[config.mk]
export PLATFORM = ihp-sg13g2
export DESIGN_NAME = rca_result_buffer
export DESIGN_NICKNAME = d
export VERILOG_FILES = /design/src/rtl/rca_stage_pkg.sv /design/src/rtl/rca_sync_fifo.sv /design/src/rtl/rca_result_buffer.sv
export SDC_FILE = /design/constraint.sdc
export NUM_CORES = 1
export LEC_CHECK = 0
export BUFFER_PORTS_ARGS = -buffer_cell sg13g2_buf_2
export CORE_ASPECT_RATIO = 1.25
export CORE_UTILIZATION = 59
export DETAILED_ROUTE_END_ITERATION = 7
export GPL_ROUTABILITY_DRIVEN = 0
export PLACE_DENSITY = 0.84
export SYNTH_ARGS = -nofsm -noshare
export SYNTH_HDL_FRONTEND = slang
export SYNTH_SLANG_ARGS = --single-unit
[constraint.sdc]
create_clock -name clock -period 1.7 [get_ports clock]
set_clock_uncertainty 0.1 [all_clocks]
set_input_delay 0 -clock clock [delete_from_list [all_inputs] [get_ports clock]]
set_output_delay 0 -clock clock [all_outputs]
set_load 0.1 [all_outputs]
[src/rtl/rca_stage_pkg.sv]
// Shared types for the ripple-carry adder stage: operand width and the captured result word.
package rca_stage_pkg;
   localparam int DATA_W = 64;

   typedef struct packed {
      logic              crout;
      logic [DATA_W-1:0] sum;
   } rca_result_t;
endpackage

[src/rtl/rca_sync_fifo.sv]
// First-word fall-through FIFO with occupancy count; a push into a full FIFO without a pop is dropped.
module rca_sync_fifo #(
   parameter  int WIDTH  = 65,
   parameter  int DEPTH  = 4,
   localparam int PTR_W  = (DEPTH > 1) ? $clog2(DEPTH) : 1,
   localparam int FILL_W = $clog2(DEPTH + 1)
) (
   input  logic              clock,
   input  logic              reset,
   input  logic              push,
   input  logic [WIDTH-1:0]  wdata,
   input  logic              pop,
   output logic [WIDTH-1:0]  rdata,
   output logic              valid,
   output logic              full,
   output logic              wr_en,
   output logic [FILL_W-1:0] fill
);
   logic [WIDTH-1:0] mem [DEPTH];
   logic [PTR_W-1:0] wr_ptr;
   logic [PTR_W-1:0] rd_ptr;
   logic             rd_en;

   assign valid = (fill != '0);
   assign full  = (fill == FILL_W'(DEPTH));
   assign rd_en = pop && valid;
   // A simultaneous pop frees the slot, so a push at full is still accepted.
   assign wr_en = push && (!full || rd_en);
   assign rdata = mem[rd_ptr];

   always_ff @(posedge clock) begin
      if (reset) begin
         wr_ptr <= '0;
         rd_ptr <= '0;
         fill   <= '0;
         for (int i = 0; i < DEPTH; i++) mem[i] <= '0;
      end else begin
         if (wr_en) begin
            mem[wr_ptr] <= wdata;
            wr_ptr      <= wr_ptr + 1'b1;
         end
         if (rd_en) rd_ptr <= rd_ptr + 1'b1;
         if (wr_en && !rd_en)      fill <= fill + 1'b1;
         else if (!wr_en && rd_en) fill <= fill - 1'b1;
      end
   end

   overflow_chk : assert property (@(posedge clock) disable iff (reset) !(push && full && !pop));
endmodule

[src/rtl/rca_result_buffer.sv]
// Tracks operands issued to the fixed-latency adder, captures their results into a FIFO,
// and grants credit to the operand source so no result can ever be lost.
module rca_result_buffer
   import rca_stage_pkg::*;
#(
   parameter  int LATENCY = 2,
   parameter  int DEPTH   = 4,
   parameter  int CNT_W   = 32,
   localparam int FILL_W  = $clog2(DEPTH + 1)
) (
   input  logic              clock,
   input  logic              reset,
   input  logic              op_valid,
   output logic              op_ready,
   input  logic [DATA_W-1:0] res_sum,
   input  logic              res_crout,
   output logic              out_valid,
   input  logic              out_ready,
   output logic [DATA_W-1:0] out_sum,
   output logic              out_crout,
   output logic [FILL_W-1:0] fill,
   output logic [CNT_W-1:0]  carry_count,
   output logic              proto_err
);
   localparam int INF_W = $clog2(LATENCY + 1);
   localparam int OCC_W = $clog2(DEPTH + LATENCY + 1);

   logic [LATENCY-1:0] tag;
   logic [INF_W-1:0]   inflight;
   logic [OCC_W-1:0]   occ;
   logic               issue;
   logic               push;
   logic               pop;
   logic               wr_en;
   logic               fifo_full;
   rca_result_t        wdata;
   rca_result_t        rdata;

   always_comb begin
      inflight = '0;
      for (int i = 0; i < LATENCY; i++) inflight = inflight + INF_W'(tag[i]);
   end

   // Pops are not credited back in the same cycle, keeping out_ready off the op_ready path.
   assign occ      = OCC_W'(fill) + OCC_W'(inflight);
   assign op_ready = !reset && (occ < OCC_W'(DEPTH));
   assign issue    = op_valid && op_ready;
   assign push     = tag[LATENCY-1];
   assign pop      = out_valid && out_ready;
   assign wdata    = '{crout: res_crout, sum: res_sum};

   rca_sync_fifo #(
      .WIDTH ($bits(rca_result_t)),
      .DEPTH (DEPTH)
   ) u_fifo (
      .clock (clock),
      .reset (reset),
      .push  (push),
      .wdata (wdata),
      .pop   (pop),
      .rdata (rdata),
      .valid (out_valid),
      .full  (fifo_full),
      .wr_en (wr_en),
      .fill  (fill)
   );

   assign out_sum   = rdata.sum;
   assign out_crout = rdata.crout;

   always_ff @(posedge clock) begin
      if (reset) begin
         tag         <= '0;
         carry_count <= '0;
         proto_err   <= 1'b0;
      end else begin
         tag <= (tag << 1) | LATENCY'(issue);
         if (wr_en && res_crout && (carry_count != {CNT_W{1'b1}}))
            carry_count <= carry_count + 1'b1;
         if (op_valid && !op_ready)
            proto_err <= 1'b1;
      end
   end
endmodule
After elaboration in Yosys (flattened, before gate mapping):

Memory sizes are Yosys's and may differ from the RTL's. A register that Yosys moved wholly into a read port is not among the register bits.
Cells that the tools add are included.

* flip-flop bits (word level): 42
* bits in writable memories: 260
* output and inout port bits: 103
* logic and storage cells: 49
* memories: 1

Memory list
* u_fifo.mem: depth 4, bits a word 65, read ports 1, clocked after memory_dff 1, write ports 4, RTL line rca_sync_fifo.sv:19 `logic [WIDTH-1:0] mem [DEPTH];`

* add/sub/neg operators: 7
* order comparisons: 1
* equal/unequal tests: 2
* muxes and demuxes: 12
* bitwise gates (word level): 1
* reductions and logical operators: 19

Operator list (count)
* $mux 65: 1
* $reduce_or 65->1: 1
* $add 32x1->32 const B: 1
* $ne 32x32->1 const B: 1
* $logic_and 1x1->1: 10
* $mux 1: 6
* $mux 2: 3
* $mux 3: 2
* $logic_not 1->1: 5
* $add 2x1->2 const B: 2
* $add 3x1->3 const B: 1
* $add 3x2->3: 1
* $eq 3x3->1 const B: 1
* $lt 3x3->1 const B: 1
* $reduce_bool 3->1: 1
* $sub 3x1->3 const B: 1
* $add 1x1->2: 1
* $or 2x1->2: 1
* $reduce_bool 2->1: 1
* $logic_or 1x1->1: 1

Depth between registers and ports, before layout:

* depth after elaboration: 10
* mapped depth: 10

Modules after synthesis:

Synthesis repeated with hierarchy kept, for this count alone.

* cells, all modules: 1495
* area total of the unflattened synthesis: 28023.4 µm²

By module, submodules not included
* rca_sync_fifo: times used 1, cells an instance 1279, area each 24508.9 µm²
* rca_result_buffer: times used 1, cells an instance 216, area each 3514.5 µm²

Worst setup path after synthesis:

Ideal clock, no wire load.

* path kind: reg-to-reg
* start point: register u_fifo.fill[0]
* end point: register tag[0]
* setup time: 0.123 ns
* arrival: 1.744 ns
* required time: 1.477 ns
* setup slack: -0.267 ns
* cell stages (with the launch flop): 7
* path buffers: 1
* period minus slack after synthesis: 1.967 ns
* path through: dfrbpq_1 -> buf_2 -> o21ai_1 -> a21oi_1 -> xnor2_1 -> nor2_1 -> and2_1

* longest elaborated chain between the ends: 5

Ends and longest elaborated chain
* start: declaration: RTL line rca_sync_fifo.sv:17 `output logic [FILL_W-1:0] fill`
* start signal: assignment: RTL line rca_sync_fifo.sv:43 `if (wr_en && !rd_en) fill <= fill + 1'b1;`
* start signal: assignment: RTL line rca_sync_fifo.sv:44 `else if (!wr_en && rd_en) fill <= fill - 1'b1;`
* $add 3x2->3: RTL line rca_result_buffer.sv:45 `assign occ = OCC_W'(fill) + OCC_W'(inflight);`
* $lt 3x3->1: RTL line rca_result_buffer.sv:46 `assign op_ready = !reset && (occ < OCC_W'(DEPTH));`
* $logic_and 1x1->1: RTL line rca_result_buffer.sv:46
* via op_ready: RTL line rca_result_buffer.sv:14 `output logic op_ready,`
* $logic_and 1x1->1: RTL line rca_result_buffer.sv:47 `assign issue = op_valid && op_ready;`
* $or 2x1->2: RTL line rca_result_buffer.sv:77 `tag <= (tag << 1) | LATENCY'(issue);`
* end signal: assignment: RTL line rca_result_buffer.sv:77
* end: declaration: RTL line rca_result_buffer.sv:28 `logic [LATENCY-1:0] tag;`

The timed path passes the listed nets, and every way through them passes these cells.
A chain may end at the register's enable or synchronous reset.

Worst setup path in the final report:

* start point: register u_fifo.fill[2]
* end point: register carry_count[8]

* longest elaborated chain between the ends: 7
* elaborated cells between the ends (all ways): 9
* those cells by class: eq/ne: 1; reduce/logical: 8

Ends and longest elaborated chain
* $reduce_bool 3->1: RTL line rca_sync_fifo.sv:24 `assign valid = (fill != '0);`
* $logic_and 1x1->1: RTL line rca_result_buffer.sv:49 `assign pop = out_valid && out_ready;`
* $logic_and 1x1->1: RTL line rca_sync_fifo.sv:26 `assign rd_en = pop && valid;`
* $logic_or 1x1->1 (*): RTL line rca_sync_fifo.sv:28 `assign wr_en = push && (!full || rd_en);`
* $logic_and 1x1->1 (*): RTL line rca_sync_fifo.sv:28
* $logic_and 1x1->1 (*) (2 in series): RTL line rca_result_buffer.sv:78 `if (wr_en && res_crout && (carry_count != {CNT_W{1'b1}}))`
* end signal: assignment: RTL line rca_result_buffer.sv:79 `carry_count <= carry_count + 1'b1;`
* end: declaration: RTL line rca_result_buffer.sv:22 `output logic [CNT_W-1:0] carry_count,`

Mark *: on every way between the ends. The rest lies on a longest branch, timed or not.

==> metrics <==
status=finished, final reports clean; Area Overhead vs Synth=30.1%; n_taps=0; Syn Inst Count=1,372; Routed WL per cell=28.4 um; critical path startpoint category=flip-flop; Clock Sink Count=304; most frequent cells in the layout=304 x tiehi, 279 x dfrbpq_1, 190 x buf_2; Combinational Power Share=4.3%; Fillers=1,697; share of layout cells above drive strength 1=15.3%; compound-cell area share of the yosys netlist=6.18%; Synth Cell Area=27,600 um2; GR Util Metal3=16.6%; # IOs=172; CTS Buf Count=47; P_leak=921 nW; Die Footprint=63,100 um2; CP Class=flip-flop to flip-flop; xor-xnor portion of the synthesized cell area=0.316%; H-tree depth=3; WP data required=1780 ps; # diodes=0; maximum root-to-sink buffer count=3; peak supply drop=5790 uV; Synth area leader=dfrbpq_1; Core Area=46,000 um2; Post-Place Cell Area=32,600 um2; Final Cycle Share=94.9%; commonest non-fill, non-tap cell in the layout=tiehi; Achievable Freq=0.620 GHz; DP HPWL=41,600 um; Switching Share=15.1%; first-pass GRT wire length=88,000 um; Hold Path Class=input port to flip-flop; Max Cap Viol=0; top post-synthesis cells by area=dfrbpq_1 54%, mux4_1 9.0%, mux2_1 8.9%; FP Rows=63; worst-path fanout max=8; simple-gate area share of the yosys netlist=17.3%; vias=11,900; endpoints failing hold=0; starting DRC count in detailed routing=662; GR Util Metal2=31.8%; pin count of the biggest net entering global routing=9; Tightest Pin Transition=335 ps; Worst Path Arrival=1690 ps; Int Pwr=13.9 mW; clock slew at reported path FFs=30 ps; Final ANT Viol Nets=0; Synth Register Bits=304; gr busiest metal=Metal2; total chip power=16.4 mW; Ys Warns=1; Tot GR Track Use=11.8%; PortBufs=171; Final min period=1610 ps; max-fanout violation count=0; Netlist cell types=29; Vias/cell=5.89; final instance area=35,800 um2; root buffer cell=buf_8; Psw=2.47 mW; pwr dens=457 nW/um2; Die Y=277 um; Yosys top cell area share=54.1%; GR Util Metal4=0.211%; Starting Density=60.0%; vias in the first global route=12,300; Final nets=2,093; worst hold slack=60.7 ps; dpl ws=52.6 ps; sequential share of power=59.7%; Setup Viol. Count Final=0; grt ovf=0; final setup margin=86.8 ps; routed wire length=57,400 um; RSZ-0062 raised after global routing=yes; CP Capture Type=flip-flop; Residual DRC=0; width of the die=228 um; antenna violations before repair=0; largest family of logic cells by synthesized area=multiplexers; Mapped Avg Cell Area=20.1 um2; CTS tree=built; Clk Latency, worst-skew pair=310 ps; register area share after synthesis=54.1%; Relative slew margins=86.6%; first drt pass iteration count=5; mux share of post-synthesis cell area=17.9%; Slew Limit Fails=0; clock power share=35.9%
metal layers:
| metal | vias up | wire [um] |
|---|---|---|
| Metal4 | 0 | 1690 |
| Metal1 | 6107 | - |
| Metal3 | 289 | 22500 |
| Metal2 | 5516 | 33200 |
| Metal5 | - | 0 |
registers in the layout (all words and copies together), names as in the netlist, named ones only:
name	flops
carry_count	32
proto_err	1
tag	2
u_fifo.fill	3
u_fifo.mem	260
u_fifo.rd_ptr	2
u_fifo.wr_ptr	2
what timing repair did:
item,CTS,global route
endpoints found under the hold margin,266,0
setup endpoints to repair,0,110
setup buffers,0,7
hold buffers,67,0
gates resized for setup,0,10
metrics by stage:
stage               instances  setup TNS (ps)  utilization, %
finish                   2024               0            78.0
CTS                      2017               0            77.8
floorplan                1675               0               -
global placement         1900               0            70.9
global route             2024           -21.8            78.0
detailed placement       1901               0            71.0
worst max-delay path, stage by stage, from the launching register on:
cell,delay [ps]
dfrbpq_2,210
nor2b_1,120
a21oi_1,250
buf_1,200
buf_1,160
nand4_1,180
or3_1,170
a21oi_1,90
final timing paths:
check | slack, ps | cells past startpoint | start | end
worst max register to register | 90 | 7 | u_fifo.fill[2]$_SDFFE_PP0P_ | carry_count[8]$_SDFFE_PP0P_
worst max-delay path | 90 | 7 | u_fifo.fill[2]$_SDFFE_PP0P_ | carry_count[8]$_SDFFE_PP0P_
worst min register to register | 180 | 1 | tag[0]$_SDFF_PP0_ | tag[1]$_SDFF_PP0_
worst min-delay path | 60 | 5 | res_crout | carry_count[2]$_SDFFE_PP0P_
area by class of cell:
cell class,instances,area [um2],area share (%)
timing repair buffer,427,5100,14.2
multi-input combinational,930,11500,32.1
tie,304,2210,6.16
clock buffer,49,2030,5.66
inverter,10,54.4,0.152
sequential,304,14900,41.7
power by group through the flow:
stage               Clock [mW]  Sequential [mW]  Combinational, mW
floorplan                    0             9.85              0.391
global placement             0             9.86              0.575
detailed placement           0             9.86              0.582
CTS                       5.89             9.78              0.681
global route              6.15             9.78              0.761
finish                    5.88             9.78              0.710
cell families (layout without fill, tap and decap cells):
logic type | after synthesis | in the layout
buffers and inverters | 137 | 486
flip-flops | 304 | 304
AO/OA/AOI/OAI | 187 | 187
multiplexers | 200 | 200
AND/OR/NAND/NOR | 537 | 537
XOR/XNOR | 6 | 6
other | 1 | 304
synthesized netlist by cell type (all sizes together):
cell type  count
nand2        147
nor2b         78
mux2         135
nand3         82
and2          71
and3           2
dfrbpq       304
inv           10
o21ai         92
nor4           7
nor2          25
a21oi         93
a21o           2
and4           9
nand3b         2
or3           17
xor2           3
xnor2          3
mux4          65
nand4         12
tiehi          1
buf          127
or4            2
nor3          14
nand2b        69
Note: power is estimated with default switching activity, not from simulation.
